[config.mk]
export PLATFORM = ihp-sg13g2
export DESIGN_NAME = f5_equiv_sequencer
export DESIGN_NICKNAME = d
export VERILOG_FILES = /design/src/rtl/f5_equiv_sequencer.sv
export SDC_FILE = /design/constraint.sdc
export NUM_CORES = 1
export LEC_CHECK = 0
export ABC_AREA = 1
export ABC_CLOCK_PERIOD_IN_PS = 960
export BUFFER_PORTS_ARGS = -buffer_cell sg13g2_buf_4
export CAP_MARGIN = 20
export CORE_AREA = 22 22 85 88
export DETAILED_ROUTE_END_ITERATION = 7
export DIE_AREA = 0 0 107 110
export SYNTH_ARGS = -nofsm -noshare
export SYNTH_HDL_FRONTEND = slang
export SYNTH_SLANG_ARGS = --single-unit
[constraint.sdc]
create_clock -name clk -period 0.96 [get_ports clk]
set_input_delay 0.288 -clock clk [delete_from_list [all_inputs] [get_ports clk]]
set_output_delay 0.288 -clock clk [all_outputs]
set_load 0.05 [all_outputs]
[src/rtl/f5_equiv_sequencer.sv]
// Self-check sequencer: sweeps every N-bit vector onto two function instances and
// compares their outputs. Optional macro F5_STOP_ON_MISMATCH_EN ends the sweep at the first mismatch.
module f5_equiv_sequencer #(
    parameter int N      = 3,
    parameter int SETTLE = 1
) (
    input  logic         clk,
    input  logic         reset,
    input  logic         start,
    input  logic         sa,
    input  logic         sb,
    output logic [N-1:0] vec,
    output logic         busy,
    output logic         done,
    output logic         pass,
    output logic [N:0]   err_count,
    output logic         err_valid,
    output logic [N-1:0] first_err
);

    localparam int CW = (SETTLE > 1) ? $clog2(SETTLE) : 1;
    localparam logic [CW-1:0] CNT_LAST = CW'(SETTLE - 1);
    localparam logic [N-1:0]  VEC_LAST = '1;
    localparam logic [N:0]    ERR_MAX  = {1'b1, {N{1'b0}}};

    typedef enum logic [1:0] {IDLE, APPLY, SAMPLE, DONE} state_t;

    state_t        state_q, state_d;
    logic [CW-1:0] cnt_q, cnt_d;
    logic [N-1:0]  vec_q, vec_d;
    logic          busy_q, busy_d;
    logic          done_q, done_d;
    logic          pass_q, pass_d;
    logic [N:0]    err_count_q, err_count_d;
    logic          err_valid_q, err_valid_d;
    logic [N-1:0]  first_err_q, first_err_d;
    logic          mismatch;
    logic          last;

    always_comb begin
        state_d     = state_q;
        cnt_d       = cnt_q;
        vec_d       = vec_q;
        busy_d      = busy_q;
        done_d      = 1'b0;
        pass_d      = pass_q;
        err_count_d = err_count_q;
        err_valid_d = err_valid_q;
        first_err_d = first_err_q;
        mismatch    = sa ^ sb;
        last        = 1'b0;
        case (state_q)
            IDLE: begin
                if (start) begin
                    state_d     = APPLY;
                    cnt_d       = '0;
                    vec_d       = '0;
                    busy_d      = 1'b1;
                    pass_d      = 1'b0;
                    err_count_d = '0;
                    err_valid_d = 1'b0;
                    first_err_d = '0;
                end
            end
            APPLY: begin
                if (cnt_q == CNT_LAST) begin
                    state_d = SAMPLE;
                end else begin
                    cnt_d = cnt_q + 1'b1;
                end
            end
            SAMPLE: begin
                if (mismatch) begin
                    if (err_count_q != ERR_MAX) begin
                        err_count_d = err_count_q + 1'b1;
                    end
                    if (!err_valid_q) begin
                        first_err_d = vec_q;
                        err_valid_d = 1'b1;
                    end
                end
`ifdef F5_STOP_ON_MISMATCH_EN
                last = (vec_q == VEC_LAST) || mismatch;
`else
                last = (vec_q == VEC_LAST);
`endif
                // pass uses the updated count so it is valid together with done
                if (last) begin
                    state_d = DONE;
                    done_d  = 1'b1;
                    pass_d  = (err_count_d == '0);
                end else begin
                    state_d = APPLY;
                    vec_d   = vec_q + 1'b1;
                    cnt_d   = '0;
                end
            end
            DONE: begin
                state_d = IDLE;
                busy_d  = 1'b0;
                vec_d   = '0;
            end
            default: state_d = IDLE;
        endcase
    end

    always_ff @(posedge clk) begin
        if (reset) begin
            state_q     <= IDLE;
            cnt_q       <= '0;
            vec_q       <= '0;
            busy_q      <= 1'b0;
            done_q      <= 1'b0;
            pass_q      <= 1'b0;
            err_count_q <= '0;
            err_valid_q <= 1'b0;
            first_err_q <= '0;
        end else begin
            state_q     <= state_d;
            cnt_q       <= cnt_d;
            vec_q       <= vec_d;
            busy_q      <= busy_d;
            done_q      <= done_d;
            pass_q      <= pass_d;
            err_count_q <= err_count_d;
            err_valid_q <= err_valid_d;
            first_err_q <= first_err_d;
        end
    end

    assign vec       = vec_q;
    assign busy      = busy_q;
    assign done      = done_q;
    assign pass      = pass_q;
    assign err_count = err_count_q;
    assign err_valid = err_valid_q;
    assign first_err = first_err_q;

endmodule
[ihp-sg13g2_excerpts/config.mk]
# From ihp-sg13g2/config.mk (excerpt)
# The design's config.mk overrides what is set with ?=.
export DONT_USE_CELLS += \
sg13g2_lgcp_1 \
sg13g2_sighold \
sg13g2_slgcp_1 \
sg13g2_dfrbp_2
export IO_PLACER_V ?= Metal2
export IO_PLACER_H ?= Metal3
export MIN_ROUTING_LAYER    ?= Metal2
export MAX_ROUTING_LAYER    ?= Metal5
[ihp-sg13g2_excerpts/tech.lef]
# From ihp-sg13g2/lef/sg13g2_tech.lef (excerpt)
LAYER Metal1
  TYPE ROUTING ;
  DIRECTION HORIZONTAL ;
  PITCH 0.42 ;
  WIDTH 0.16 ;
END Metal1
LAYER Metal2
  TYPE ROUTING ;
  DIRECTION VERTICAL ;
  PITCH 0.48 ;
  WIDTH 0.20 ;
END Metal2
LAYER Metal3
  TYPE ROUTING ;
  DIRECTION HORIZONTAL ;
  PITCH 0.42 ;
  WIDTH 0.20 ;
END Metal3
LAYER Metal4
  TYPE ROUTING ;
  DIRECTION VERTICAL ;
  PITCH 0.48 ;
  WIDTH 0.20 ;
END Metal4
LAYER Metal5
  TYPE ROUTING ;
  DIRECTION HORIZONTAL ;
  PITCH 0.42 ;
  WIDTH 0.20 ;
END Metal5
# From ihp-sg13g2/lef/sg13g2_stdcell.lef (excerpt)
SITE CoreSite
  CLASS CORE ;
  SIZE 0.48 BY 3.78 ;
END CoreSite
[ihp-sg13g2_excerpts/setRC.tcl]
# From ihp-sg13g2/setRC.tcl (excerpt)
# Resistance in kohm and capacitance in pF, per um of wire. Final timing uses extracted values instead.
set_layer_rc -layer Metal2 -resistance 2.53519E-03 -capacitance 1.69121E-04
set_layer_rc -layer Metal3 -resistance 1.54329E-03 -capacitance 1.82832E-04
set_layer_rc -layer Metal4 -resistance 6.31424E-04 -capacitance 1.66454E-04
set_layer_rc -layer Metal5 -resistance 6.84051E-04 -capacitance 8.57431E-05
set_wire_rc -signal -resistance 2.07259E-03 -capacitance 1.73072E-04
set_wire_rc -clock -resistance 2.48603E-03 -capacitance 1.44812E-04
[ihp-sg13g2_excerpts/cells.lib]
/* An excerpt, not the whole library; the values are those that the flow read. It holds, for a
   selection of cell families, the type with the most instances after synthesis of run 1. It also
   covers part of the worst setup path after layout of run 1. Some of that path's arcs have their
   delay table, with only the index points near the path's slews and loads. Everything else is left
   out. */
/* ihp-sg13g2/lib/sg13g2_stdcell_typ_1p20V_25C.lib */
library (sg13g2_stdcell_typ_1p20V_25C) {
  delay_model : table_lookup;
  capacitive_load_unit (1,pf);
  leakage_power_unit : "1pW";
  time_unit : "1ns";
  voltage_unit : "1V";
  nom_temperature : 25;
  nom_voltage : 1.2;
  operating_conditions (sg13g2_stdcell_typ_1p20V_25C) {
    process : 1;
    temperature : 25;
    voltage : 1.2;
  }
  lu_table_template (TIMING_DELAY_7x7ds1) {
    variable_1 : input_net_transition;
    variable_2 : total_output_net_capacitance;
  }
  cell (sg13g2_a21oi_1) {
    area : 9.072;
    cell_leakage_power : 114.477;
    pin (Y) {
      direction : "output";
      function : "!((A1*A2)+B1)";
      max_capacitance : 0.3;
    }
    pin (A1) {
      direction : "input";
      capacitance : 0.00301392;
    }
    pin (A2) {
      direction : "input";
      capacitance : 0.00304949;
    }
    pin (B1) {
      direction : "input";
      capacitance : 0.00287829;
    }
  }
  cell (sg13g2_buf_2) {
    area : 9.072;
    pin (X) {
      direction : "output";
      function : "A";
      max_capacitance : 0.6;
      timing () {
        related_pin : "A";
        timing_sense : positive_unate;
        timing_type : combinational;
        cell_rise (TIMING_DELAY_7x7ds1) {
          index_1 ("0.0186, 0.0966");
          index_2 ("0.001, 0.0468");
          values ( \
            "0.0560683, 0.126202", \
            "0.0935084, 0.164723" \
          );
        }
      }
    }
    pin (A) {
      direction : "input";
      capacitance : 0.00261926;
    }
  }
  cell (sg13g2_buf_8) {
    area : 23.5872;
    pin (X) {
      direction : "output";
      function : "A";
      max_capacitance : 2.4;
      timing () {
        related_pin : "A";
        timing_sense : positive_unate;
        timing_type : combinational;
        cell_rise (TIMING_DELAY_7x7ds1) {
          index_1 ("0.0186, 0.0966, 0.174");
          index_2 ("0.001, 0.1872");
          values ( \
            "0.0558704, 0.128711", \
            "0.0936785, 0.167695", \
            "0.118276, 0.194256" \
          );
        }
      }
    }
    pin (A) {
      direction : "input";
      capacitance : 0.00856578;
    }
  }
  cell (sg13g2_dfrbpq_1) {
    area : 48.9888;
    cell_leakage_power : 510.516;
    pin (Q) {
      direction : "output";
      function : "IQ";
      max_capacitance : 0.3;
      timing () {
        related_pin : "CLK";
        timing_sense : non_unate;
        timing_type : rising_edge;
        cell_rise (TIMING_DELAY_7x7ds1) {
          index_1 ("0.0186, 0.0966");
          index_2 ("0.001, 0.0234");
          values ( \
            "0.156312, 0.221556", \
            "0.193883, 0.259702" \
          );
        }
      }
    }
    pin (CLK) {
      direction : "input";
      capacitance : 0.00276968;
    }
    pin (D) {
      direction : "input";
      capacitance : 0.00141962;
    }
    pin (RESET_B) {
      direction : "input";
      capacitance : 0.00508666;
    }
    ff (IQ,IQN) {
      clear : "RESET_B'";
      clocked_on : "CLK";
      next_state : "D";
    }
  }
  cell (sg13g2_inv_1) {
    area : 5.4432;
    cell_leakage_power : 63.0032;
    pin (Y) {
      direction : "output";
      function : "!(A)";
      max_capacitance : 0.3;
    }
    pin (A) {
      direction : "input";
      capacitance : 0.00286745;
    }
  }
  cell (sg13g2_nand2_1) {
    area : 7.2576;
    cell_leakage_power : 81.2456;
    pin (Y) {
      direction : "output";
      function : "!(A*B)";
      max_capacitance : 0.3;
    }
    pin (A) {
      direction : "input";
      capacitance : 0.00288593;
    }
    pin (B) {
      direction : "input";
      capacitance : 0.00297812;
    }
  }
  cell (sg13g2_nor2_1) {
    area : 7.2576;
    cell_leakage_power : 82.9235;
    pin (Y) {
      direction : "output";
      function : "!(A+B)";
      max_capacitance : 0.3;
    }
    pin (A) {
      direction : "input";
      capacitance : 0.00304068;
    }
    pin (B) {
      direction : "input";
      capacitance : 0.00291906;
    }
  }
}
== Word-level counts from Yosys, hierarchy flattened ==
Index checks and enable logic that the tools add are counted.
Storage, ports and cells
  bits in registers: 17
  bits of input ports: 5
  output and inout bits: 14
  word-level logic and storage cells: 66
Operators by class
  add/subtract/negate cells: 3
  equal/unequal tests: 11
  muxes and demuxes: 26
  bitwise gates (word level): 2
  reductions and logical operators: 15
Operator list (count)
  $mux 4: 4
  $mux 3: 4
  $ne 2x2->1 const B: 6
  $reduce_and 3->1: 4
  $pmux 3 s3: 1
  $pmux 2 s4: 1
  $pmux 4 s2: 1
  $mux 1: 7
  $mux 2: 3
  $pmux 1 s2: 3
  $pmux 3 s2: 1
  $reduce_and 2->1: 3
  $reduce_bool 3->1: 2
  $add 4x1->4 const B: 1
  $eq 2x2->1 const B: 2
  $logic_not 4->1: 1
  $ne 4x4->1 const B: 1
  $reduce_and 4->1: 1
  $reduce_bool 2->1: 2
  $add 3x1->3 const B: 1
  $eq 3x3->1 const B: 1
  $pmux 1 s3: 1
  $eq 2x1->1 const B: 1
  $logic_not 2->1: 1
  4 further kinds: 4

== Longest topological paths before layout ==
Gate-level depths: netlist of run 1.
  depth in word-level cells: 7
  gate-level depth with buffers: 9
  depth with buffers taken out: 9

== Worst setup path after synthesis of run 1 ==
OpenSTA, ideal clock, no wires.
  path kind: reg2reg
  start: reg err_count_q[0] (netlist: err_count[0])
  end: reg pass_q (netlist: pass)
  setup time: 0.126 ns
  arrival: 0.857 ns
  data required time: 0.834 ns
  setup slack: -0.023 ns
  cell stages (with the launch flop): 7
  path buffers: 0
  clock period less this slack: 0.983 ns
  cell sequence: dfrbpq_1 > inv_1 > nor2_2 > xnor2_1 > nor2b_1 > nand3_1 > a21oi_1
On the way
  cells in the longest elaborated chain, start to end: 7
  elaborated cells on any way between the ends: 8
  classes of those cells: 1 x add/sub; 1 x eq/ne; 5 x mux; 1 x reduce/logical
RTL lines
  start: declaration: line 34  | logic [N:0] err_count_q, err_count_d;
  start signal: assignment: line 125  | err_count_q <= err_count_d;
  $add 4x1->4 or $ne 4x4->1 (tied branches): line 75, 74
  $mux 4: line 74  | if (err_count_q != ERR_MAX) begin
  $mux 4 (*): line 73  | if (mismatch) begin
  $mux 4 (*): line 52  | case (state_q)
  $logic_not 4->1 (*): line 91  | pass_d = (err_count_d == '0);
  $mux 1 (*): line 88  | if (last) begin
  $pmux 1 s2 (*): line 52
  end signal: assignment: line 124  | pass_q <= pass_d;
  end: declaration: line 33  | logic pass_q, pass_d;
Every way passes the cells marked *; elsewhere a longest branch is shown, timed or not. The select of a mux whose other input is x is not followed.
A chain may end at the register's enable or synchronous reset.

== Worst setup path in the final report of run 1 ==
  start: reg err_count_q[1] (netlist: err_count[1])
  end: out err_count[1]
RTL lines
  end: declaration: line 16  | output logic [N:0] err_count,
No word-level cell between the ends.

== The excerpt's cells in the synthesized netlist of run 1 ==
Instances and area
  nand2_1: count 25, area of all instances 181.4 µm²
  dfrbpq_1: count 16, area of all instances 783.8 µm²
  a21oi_1: count 15, area of all instances 136.1 µm²
  inv_1: count 10, area of all instances 54.4 µm²
  nor2_1: count 8, area of all instances 58.1 µm²
  types not in the excerpt (12): count 28, area of all instances 283.0 µm²
  all cells: count 102, area of all instances 1496.9 µm²

== Cell delays on the worst setup path of the routed design of run 1 ==
Loads are pin plus wire capacitance. Wire resistance can move a delay away from a plain table lookup.
Launch
  path kind: reg2out
  clock arrival at the launching flip-flop: 0.1879 ns
Arc by arc
  dfrbpq_1: timing arc CLK to Q, edge in and out rise to rise, wire delay to the input 0.0000 ns, slew at the input 0.0509 ns, fanout 2, output load 0.0074 pF, arc delay 0.1907 ns
  buf_2: timing arc A to X, edge in and out rise to rise, wire delay to the input 0.0000 ns, slew at the input 0.0404 ns, fanout 6, output load 0.0370 pF, arc delay 0.1216 ns
  buf_8: timing arc A to X, edge in and out rise to rise, wire delay to the input 0.0005 ns, slew at the input 0.0844 ns, fanout 1, output load 0.0537 pF, arc delay 0.1083 ns
At the end point
  arrival: 0.6098 ns
  data required time: 0.6720 ns
  setup slack: 0.0622 ns

==> summary.md, run 1 <==
| Metric | Value |
|---|---|
| Result of the run | finished, final reports clean |
| Post-synthesis to final-layout area growth | 39.4% |
| Ordered cell list for the critical path | buf_2, buf_8 |
| Final period demand of the worst path | between 0.8 and 0.9 ns |
| Routability-driven placement congestion ratio | 0.485 |
| Count of buffers from port buffering | 18 |
| Total congestion overflow after global routing | 0 |
| Post-detailed-route DRC marker count | 0 |
| Filler instances | 256 |
| H-tree lvl count | 2 |
| Tapcell count | 0 |
| Worst endpoint data arrival time | approximately 0.6 ns |
| Placement Cell Area | approximately 2000 um2 |
| Crit path buf inv count | 2 |
| Final Worst Setup Slack | between 0.06 and 0.07 ns |
| Fraction of final layout cells with drive strength greater than 1 | a little under a quarter |
| Total power draw | approximately 1.3 mW |
| Max Clock Skew | about 0.0054 ns |
| Max clock buf depth | 2 |
| Max-fanout violation count | 0 |
| Seq cells post-synth | 16 |
| CTS sink count | 16 |
| Number of cell rows | 17 |
| Critical Path Fanout Max | 6 |
| Count of antenna diodes in the layout | 0 |
| Critical path data required time | 0.67 ns |
| Number of buffers inserted during clock tree synthesis | 5 |
| Skew-Pair Late Insertion Delay | ~0.19 ns |
| Class of the tightest hold or removal check | primary input to flop |
| Final cycle utilization of the critical path | a little over 90% |
| Final instance count without filler cells | 157 |
| Post-CTS clock slew at the launch and capture registers of the worst setup and hold paths | ~0.050 ns |
| Detailed-route wire length per cell | 18.0 um |
| Mapped cell area | around 1500 um2 |
| Highest ir drop seen on vdd | about 3.8 mV |
| Vias per cell | 4.71 |
| Wire length of the first global-routing pass | roughly 4300 um |
| Post-synth top cells | sg13g2_nand2_1 (25), sg13g2_dfrbpq_1 (16), sg13g2_a21oi_1 (15) |
| Critical path's slowest cell | sg13g2_dfrbpq_1 |
| Vias in the first global route | approximately 720 |
| Buffer cell driving the clock tree root | sg13g2_buf_2 |
| Post-Syn Instances | 102 |
| Fin. max-slew vios | 0 |
| Floorplan core area | 4040 um2 |
| Cell taking the most area after synthesis | sg13g2_dfrbpq_1 |
| Pre-CTS setup slack | -0.144 ns |
| Final WL | 2830 um |
| Final hold slack | about 0.24 ns |
| Nets@finish | roughly 160 |
| Pin count of the biggest net entering global routing | 8 |
| Mean post-synth cell area | about 15 um2 |
| Number of ports placed on the die boundary | 19 |
| Router iterations before antenna repair | 4 |
| Family of cells with the greatest summed delay on the critical path | buffers and inverters |
| Number of antenna-violating nets in the routed design | 0 |
| Ys Warns | 1 |
| Leakage power figure | roughly 130 nW |
| Largest cells by area after synthesis | sg13g2_dfrbpq_1 (52%), sg13g2_nand2_1 (12%), sg13g2_a21oi_1 (9.1%) |
| Most instantiated flip-flop cell in the synthesis netlist | sg13g2_dfrbpq_1 |
| CTS tree | done |
| Routed length on Metal4 | between 10 and 15 um |
| Metal3 WL | 1180 um |
| Critical Path Source Type | flop |
| Final design area excluding fillers | 2090 um2 |
| Max-cap check violation count | 0 |
| Count of unique library cells instantiated by Yosys | 17 |
| Full die area | between 10,000 and 15,000 um2 |
| Die Span X | ~110 um |
| Power density over the cells | 636 nW/um2 |
| RSZ-0062 raised after global routing | false |
| Max-slew headroom at the worst pin | a little over nine tenths |
| Start-to-end type of the worst setup path | flop to primary output |
| Initial antenna violation count | 0 |
| Die span in y | 110 um |
| Cell with the most instances after synthesis | sg13g2_nand2_1 |
| Initial Util | 37.0% |
| Vias post-DR | 740 |
| Slowest Stage Delay on Critical Path | approximately 0.19 ns |
| Overall track demand over capacity in global routing | 3.53% |
| Fmax | 1110 MHz |
| Placed cell count | 150 |
| Sort of element at the end of the critical path | primary output |
| Initial DRC count | 36 |
| Wl on Metal2 | around 1600 um |
| Total count of hold-check failures in the final report | 0 |
| Slew @ Worst Pin | between 0.1 and 0.15 ns |
| Share of the synthesized area in the top cell type | 52.4% |
| Hpwl dp | between 2000 and 2500 um |
| Final setup fails | 0 |
| Sequential share of the synthesized area | between 50 and 60% |
cell usage in the layout (no fill, tap or decap), drive strengths merged:
cell | Yosys | final
a21oi | 15 | 15
buf | 1 | 41
dfrbpq | 16 | 16
inv | 12 | 12
nand2 | 25 | 25
nand2b | 2 | 2
nand3 | 5 | 5
nand4 | 1 | 1
nor2 | 11 | 11
nor2b | 2 | 2
nor3 | 3 | 3
o21ai | 4 | 4
tiehi | 1 | 16
xnor2 | 2 | 2
xor2 | 2 | 2
cells by family after synthesis:
family	share of synthesized area, %
compound gates	11.5
xor+xnor	3.88
buf+inv	5.58
flops	52.4
other cells	0.485
simple gates	26.2
metal layers:
metal	share of wire, %	up-vias	GRT usage, %
Metal1	-	432	-
Metal2	58	306	9.35
Metal3	42	2	5.22
Metal4	0.42	0	0
Metal5	0	-	0
worst paths after layout:
kind,slack (ns),start,end,depth (start not counted)
setup / recovery,0.06,err_count[1]$_SDFFE_PP0P_,err_count[1],2
hold / removal,0.24,reset,vec[0]$_SDFFE_PP0P_,2
setup reg to reg,0.09,err_count[0]$_SDFFE_PP0P_,pass$_SDFFE_PP0P_,6
hold reg to reg,0.31,busy$_SDFFE_PP0P_,busy$_SDFFE_PP0P_,2
state kept, by name (all words and copies together) (netlist names):
name / cells
done: 1
state_q: 2
err_count: 4
pass: 1
err_valid: 1
busy: 1
vec: 3
first_err: 3
per-stage QoR:
stage	setup TNS [ns]	util (%)
finish	0	51.6
floorplan	0	-
global route	0	51.6
CTS	0	51.2
detailed placement	-0.789	49.4
global placement	-0.593	49.4
final cells by class:
| class | count | area [um2] | share of cell area (%) |
|---|---|---|---|
| Clock buffer | 6 | 52.6 | 2.52 |
| Timing Repair Buffer | 35 | 425 | 20.3 |
| Tie cell | 16 | 116 | 5.57 |
| Multi-Input combinational cell | 72 | 628 | 30.1 |
| Inverter | 12 | 76.2 | 3.65 |
| Sequential cell | 16 | 789 | 37.8 |
report_power, final:
group	switching [mW]	internal [mW]
sequential	0.00789	0.922
clock	0.145	0.114
combinational	0.0828	0.0549
total	0.235	1.09
timing repair:
item                                   CTS  global route
setup buffers                            0             1
pin swaps                                0             1
gates resized for setup                  3             2
hold buffers                             0             0
setup endpoints to repair                2             5
endpoints found under the hold margin    0             0
Note: power is estimated with default switching activity, not from simulation.
==> run 2, diff against run 1 <==
PLACE_DENSITY_LB_ADDON = 0.25   (was default)
==> run 2 against run 1 <==
  * Routed wire length fell by 0.85%
  * Register-to-register slack is essentially flat
  * Maximum frequency down 1.2%
  * Final cell count up 2.5%
  * Power rose by 0.41%
  * Largest cell class unchanged
==> summary.md, run 2 (same netlist as run 1, synthesis figures left out) <==
| Metric | Value |
|---|---|
| Sort of element at the end of the critical path | flop |
| Result of the run | finished, final reports clean |
| Fin. max-slew vios | 0 (unchanged) |
| Max clock buf depth | 2 (unchanged) |
| Initial antenna violation count | 0 (unchanged) |
| Critical Path Fanout Max | 4 (-2) |
| Max-slew headroom at the worst pin | 93.1% (-1.0 points) |
| Slew @ Worst Pin | 0.173 ns (+0.0252 ns) |
| Fraction of final layout cells with drive strength greater than 1 | 24.2% (+1.3 points) |
| H-tree lvl count | 2 (unchanged) |
| Nets@finish | 167 (+2.5%) |
| Post-CTS Hold Buffers | 0 (unchanged) |
| Power density over the cells | 627 nW/um2 (-1.3%) |
| Critical path's slowest cell | sg13g2_xor2_1 |
| Final hold slack | 0.248 ns (+0.00988 ns) |
| Worst reg2reg setup slack | 0.10 ns (about the same) |
| Wire length of the first global-routing pass | 4390 um (+3.1%) |
| Number of antenna-violating nets in the routed design | 0 (unchanged) |
| TNS Setup | 0 ns (unchanged) |
| Final instance count without filler cells | 161 (+2.5%) |
| Count of buffers from port buffering | 18 (unchanged) |
| R2R Path Start | state_q[1]$_SDFFE_PP0P_ |
| Total congestion overflow after global routing | 0 (unchanged) |
| Share of the core filled with cells | 52.5% (+0.90 points) |
| End of the worst register-to-register path | first_err[1]$_SDFFE_PP0P_ |
| Max-fanout violation count | 0 (unchanged) |
| Number of buffers inserted during clock tree synthesis | 5 (unchanged) |
| CTS tree | done |
| Initial DRC count | 54 (+50%) |
| Start-to-end type of the worst setup path | primary input to flop |
| Hold Crit Endpoint | vec[0]$_SDFFE_PP0P_ |
| Buffer cell driving the clock tree root | sg13g2_buf_2 |
| Post-CTS clock slew at the launch and capture registers of the worst setup and hold paths | 0.05 ns (about the same) |
| Die Span X | 107 um (unchanged) |
| CTS sink count | 16 (unchanged) |
| Vias post-DR | 757 (+2.3%) |
| Placed cell count | 151 (+0.67%) |
| Critical path data required time | 1.01 ns (+0.34 ns) |
| Final WL | 2810 um (-0.85%) |
| Detailed-route wire length per cell | 17.4 um (-3.3%) |
| Number of ports placed on the die boundary | 19 (unchanged) |
| Class of the tightest hold or removal check | primary input to flop |
| Max FFs per register | 4 (unchanged) |
| Vias in the first global route | 770 (+6.6%) |
| Final design area excluding fillers | 2120 um2 (+1.7%) |
| Pre-CTS setup slack | -0.185 ns (-0.0414 ns) |
| Total count of hold-check failures in the final report | 0 (unchanged) |
| Hold Path Depth | 2 (unchanged) |
| Filler instances | 255 (-0.39%) |
| Most common cell after layout, fill and taps aside | sg13g2_nand2_1 |
| Final Worst Setup Slack | 0.0508 ns (-0.0113 ns) |
| Initial Util | 37.0% (unchanged) |
| Routability-driven placement congestion ratio | 0.481 (-0.82%) |
| Overall track demand over capacity in global routing | 3.55% (+0.018 points) |
| Skew-Pair Late Insertion Delay | 0.18 ns (about the same) |
| Tapcell count | 0 (unchanged) |
| Die span in y | 110 um (unchanged) |
| Number of cell rows | 17 (unchanged) |
| Final period demand of the worst path | 0.909 ns (+0.0113 ns) |
| Max-cap check violation count | 0 (unchanged) |
| Hpwl dp | 2260 um (-1.3%) |
| Pin count of the biggest net entering global routing | 8 (unchanged) |
| Fmax | 1100 MHz (-1.2%) |
| Leakage power figure | 126 nW (-2.0%) |
| Post-synthesis to final-layout area growth | 41.8% |
| Final setup fails | 0 (unchanged) |
| Highest ir drop seen on vdd | 4.03 mV (+7.4%) |
| RSZ-0062 raised after global routing | true |
| Worst endpoint data arrival time | 0.96 ns (+0.35 ns) |
| Leading cell types in the layout, fill and taps excluded | sg13g2_nand2_1 (24), sg13g2_buf_1 (19), sg13g2_tiehi (16), sg13g2_buf_4 (16), sg13g2_a21oi_1 (14) |
| Max Clock Skew | 0.00602 ns (+0.000602 ns) |
| Post-detailed-route DRC marker count | 0 (unchanged) |
| Floorplan core area | 4040 um2 (unchanged) |
| Critical Path Source Type | primary input |
| Worst R2R Path Depth | 6 (unchanged) |
| Origin of the worst min-delay path | reset |
| Total power draw | 1.33 mW (+0.41%) |
| Count of antenna diodes in the layout | 0 (unchanged) |
| Router iterations before antenna repair | 4 (unchanged) |
| Vias per cell | 4.70 (-0.24%) |
| Slowest Stage Delay on Critical Path | 0.18 ns (about the same) |
| Ordered cell list for the critical path | buf_4, xor2_1, o21ai_1, a21oi_2, nor2_1, nor3_1 |
| Full die area | 11,800 um2 (unchanged) |
| Placement Cell Area | 2000 um2 (+0.36%) |
| Final cycle utilization of the critical path | 94.7% (+1.2 points) |
run 2: power breakdown:
| part | switching (mW) | internal, mW |
|---|---|---|
| clock | 0.144 | 0.114 |
| sequential | 0.00830 | 0.923 |
| combinational | 0.0853 | 0.0573 |
| total | 0.238 | 1.09 |
run 2: final cells by class:
class                           count  area (um2)  share of cell area, %
Inverter                           12        78.0                   3.68
Multi-Input combinational cell     72         631                   29.7
Timing Repair Buffer               39         452                   21.3
Tie cell                           16         116                   5.47
Clock buffer                        6        52.6                   2.48
Sequential cell                    16         793                   37.4
run 2: layer usage:
layer / wire (um) / global-route usage [%] / vias up / part of all wire [%]
Metal5: 0 / 0 / - / 0
Metal2: 1660 / 9.52 / 310 / 59
Metal3: 1100 / 5.16 / 8 / 39
Metal4: 51 / 0 / 0 / 1.8
Metal1: - / - / 439 / -
run 2: worst max path at each step:
| stage | from | to | slack, ns | cells past startpoint |
|---|---|---|---|---|
| after global routing | sb | first_err[2]$_SDFFE_PP0P_ | -0.02 | 6 |
| after floorplan | sb | pass$_SDFFE_PP0P_ | 0.02 | 6 |
| after CTS | sa | first_err[1]$_SDFFE_PP0P_ | 0.01 | 7 |
| final | sb | first_err[1]$_SDFFE_PP0P_ | 0.05 | 6 |
| after detailed placement | sa | first_err[1]$_SDFFE_PP0P_ | -0.19 | 7 |
| after global placement | sa | first_err[1]$_SDFFE_PP0P_ | -0.16 | 7 |
run 2: repair_timing:
| action | CTS | global route |
|---|---|---|
| pin swaps | 0 | 3 |
| gates resized for setup | 2 | 6 |
| endpoints found under the setup margin | 2 | 6 |
| setup buffers | 0 | 5 |
run 2: critical path, delay by kind of cell:
kind | cells | cell delay (ns)
simple gates | 2 | 0.16
xor+xnor | 1 | 0.18
compound gates | 2 | 0.27
buf+inv | 1 | 0.07
==> run 3, diff against run 2 <==
==> constraint.sdc (replaced) <==
create_clock -name clk -period 0.96 [get_ports clk]
set_input_delay 0.096 -clock clk [delete_from_list [all_inputs] [get_ports clk]]
set_output_delay 0.096 -clock clk [all_outputs]
set_load 0.05 [all_outputs]
==> run 3 against run 2 <==
  * Critical path depth stayed put
  * Register-to-register slack worse by 0.03 ns
  * Sequential cell count stayed put
  * Clock power is 2% higher
  * Critical endpoint is now err_count[2]$_SDFFE_PP0P_
  * Worst setup slack better by 0.018 ns
==> summary.md, run 3 (same netlist as run 1, synthesis figures left out) <==
| Metric | Value |
|---|---|
| Family of cells with the greatest summed delay on the critical path | simple AND/OR/NAND/NOR gates |
| Class of the tightest hold or removal check | primary input to flop |
| Worst R2R Path Depth | 6 (unchanged) |
| Max-fanout violation count | 0 (unchanged) |
| Worst endpoint data arrival time | 0.95 ns (about the same) |
| Post-synthesis to final-layout area growth | 34.2% |
| Hpwl dp | 2250 um (-0.55%) |
| Routed length on Metal4 | 26 um (-49%) |
| Critical Path Source Type | flop |
| RSZ-0062 raised after global routing | true |
| Full die area | 11,800 um2 (unchanged) |
| Leakage power figure | 133 nW (+5.1%) |
| Routability-driven placement congestion ratio | 0.481 (about the same) |
| Slew @ Worst Pin | 0.166 ns (-0.00673 ns) |
| Critical path's slowest cell | sg13g2_dfrbpq_2 |
| Origin of the worst min-delay path | reset |
| R2R Path Start | err_count[0]$_SDFFE_PP0P_ |
| Max FFs per register | 4 (unchanged) |
| Wl on Metal2 | 1600 um (-3.3%) |
| Final WL | 2750 um (-2.2%) |
| Fraction of final layout cells with drive strength greater than 1 | 24.0% (-0.22 points) |
| Vias per cell | 4.75 (+1.1%) |
| Total power draw | 1.32 mW (-1.0%) |
| Final cycle utilization of the critical path | 92.9% (-1.8 points) |
| Crit path buf inv count | 1 (unchanged) |
| Fin. max-slew vios | 0 (unchanged) |
| Post-CTS clock slew at the launch and capture registers of the worst setup and hold paths | 0.06 ns (about the same) |
| Power density over the cells | 657 nW/um2 (+4.6%) |
| Post-detailed-route DRC marker count | 0 (unchanged) |
| Fmax | 1120 MHz (+2.0%) |
| Buffer cell driving the clock tree root | sg13g2_buf_2 |
| Number of cell rows | 17 (unchanged) |
| Ordered cell list for the critical path | inv_1, nor2_2, nand2_1, xor2_1, nand2b_1, a21oi_1 |
| Final setup fails | 0 (unchanged) |
| Count of buffers from port buffering | 18 (unchanged) |
| Worst reg2reg setup slack | 0.07 ns (-0.03 ns) |
| CTS sink count | 16 (unchanged) |
| CTS tree | done |
| Most common cell after layout, fill and taps aside | sg13g2_nand2_1 |
| Overall track demand over capacity in global routing | 3.71% (+0.16 points) |
| Detailed-route wire length per cell | 18.3 um (+4.9%) |
| End of the worst register-to-register path | err_count[2]$_SDFFE_PP0P_ |
| Number of antenna-violating nets in the routed design | 0 (unchanged) |
| Initial antenna violation count | 0 (unchanged) |
| Total congestion overflow after global routing | 0 (unchanged) |
| Vias post-DR | 713 (-5.8%) |
| Uppermost metal layer occupied by signal nets | Metal4 |
| Wire length of the first global-routing pass | 4460 um (+1.6%) |
| Number of buffers inserted during clock tree synthesis | 5 (unchanged) |
| Placed cell count | 142 (-6.0%) |
| Final instance count without filler cells | 150 (-6.8%) |
| Highest ir drop seen on vdd | 4.79 mV (+19%) |
| Vias in the first global route | 746 (-3.1%) |
| Result of the run | finished, final reports clean |
| Skew-Pair Late Insertion Delay | 0.19 ns (about the same) |
| Leading cell types in the layout, fill and taps excluded | sg13g2_nand2_1 (23), sg13g2_buf_4 (18), sg13g2_tiehi (16) |
| Tapcell count | 0 (unchanged) |
| Slowest Stage Delay on Critical Path | 0.20 ns (+0.02 ns) |
| H-tree lvl count | 2 (unchanged) |
| Die span in y | 110 um (unchanged) |
| Share of the core filled with cells | 49.7% (-2.8 points) |
| Initial DRC count | 53 (-1.9%) |
| Number of ports placed on the die boundary | 19 (unchanged) |
| Max clock buf depth | 2 (unchanged) |
| Start-to-end type of the worst setup path | flop to flop |
| Metal3 WL | 1120 um (+1.5%) |
| Max-cap check violation count | 0 (unchanged) |
| Count of antenna diodes in the layout | 0 (unchanged) |
| Hold Path Depth | 2 (unchanged) |
| Router iterations before antenna repair | 4 (unchanged) |
| Final period demand of the worst path | 0.892 ns (-0.0176 ns) |
| Hold Crit Endpoint | vec[0]$_SDFFE_PP0P_ |
| Critical Path Fanout Max | 5 (+1) |
| Floorplan core area | 4040 um2 (unchanged) |
| Max-slew headroom at the worst pin | 93.4% (+0.27 points) |
| Die Span X | 107 um (unchanged) |
| Final hold slack | 0.0467 ns (-0.202 ns) |
| Pin count of the biggest net entering global routing | 9 (+1) |
| Nets@finish | 156 (-6.6%) |
| Sort of element at the end of the critical path | flop |
| Max Clock Skew | 0.0107 ns (+0.00465 ns) |
| Critical path data required time | 1.02 ns (about the same) |
| Total count of hold-check failures in the final report | 0 (unchanged) |
| Initial Util | 37.0% (unchanged) |
## run 3: timing repair
item	4_1_cts	5_1_grt
endpoints found under the setup margin	0	6
setup buffers	0	2
resized for setup	0	5
hold buffers	0	0
## run 3: how the worst max path moves through the flow
stage                     slack, ns                         to  cells after the start                      start
after floorplan                0.02          pass$_SDFFE_PP0P_                      9  err_count[1]$_SDFFE_PP0P_
after global placement         0.02  first_err[1]$_SDFFE_PP0P_                      7                         sa
after detailed placement       0.02  first_err[0]$_SDFFE_PP0P_                      7                         sa
after CTS                      0.05  first_err[0]$_SDFFE_PP0P_                      7    state_q[1]$_SDFFE_PP0P_
after global routing          -0.01          pass$_SDFFE_PP0P_                      5  err_count[1]$_SDFFE_PP0P_
final                          0.07  err_count[2]$_SDFFE_PP0P_                      6  err_count[0]$_SDFFE_PP0P_
## run 3: layout make-up
cell class / instances / area [um2]
repair buffers: 28 / 334
flip-flops and latches: 16 / 789
fillers: 259 / 2030
clock buffers: 6 / 52.6
inverters: 12 / 78.0
tie cells: 16 / 116
multi-input cells: 72 / 639
## run 3: routing by layer
| layer | vias to the layer above | track usage [%] |
|---|---|---|
| Metal1 | 419 | - |
| Metal2 | 290 | 9.52 |
| Metal3 | 4 | 5.73 |
| Metal4 | 0 | 0 |
| Metal5 | - | 0 |
## run 3: stage by stage
| stage | worst slack (ns) | area, um2 | TNS (ns) |
|---|---|---|---|
| final | 0.0684 | 2010 | 0 |
| after detailed placement | 0.0215 | 1920 | 0 |
| after floorplan | 0.0208 | 1610 | 0 |
| after global placement | 0.0247 | 1920 | 0 |
| after global routing | -0.0136 | 2010 | -0.0136 |
| after CTS | 0.0498 | 1980 | 0 |
## run 3: report_power, final
group | total (mW) | switching [mW] | internal (mW)
logic | 0.126 | 0.0817 | 0.0445
registers | 0.930 | 0.00839 | 0.921
clock network | 0.263 | 0.148 | 0.115
total | 1.32 | 0.238 | 1.08
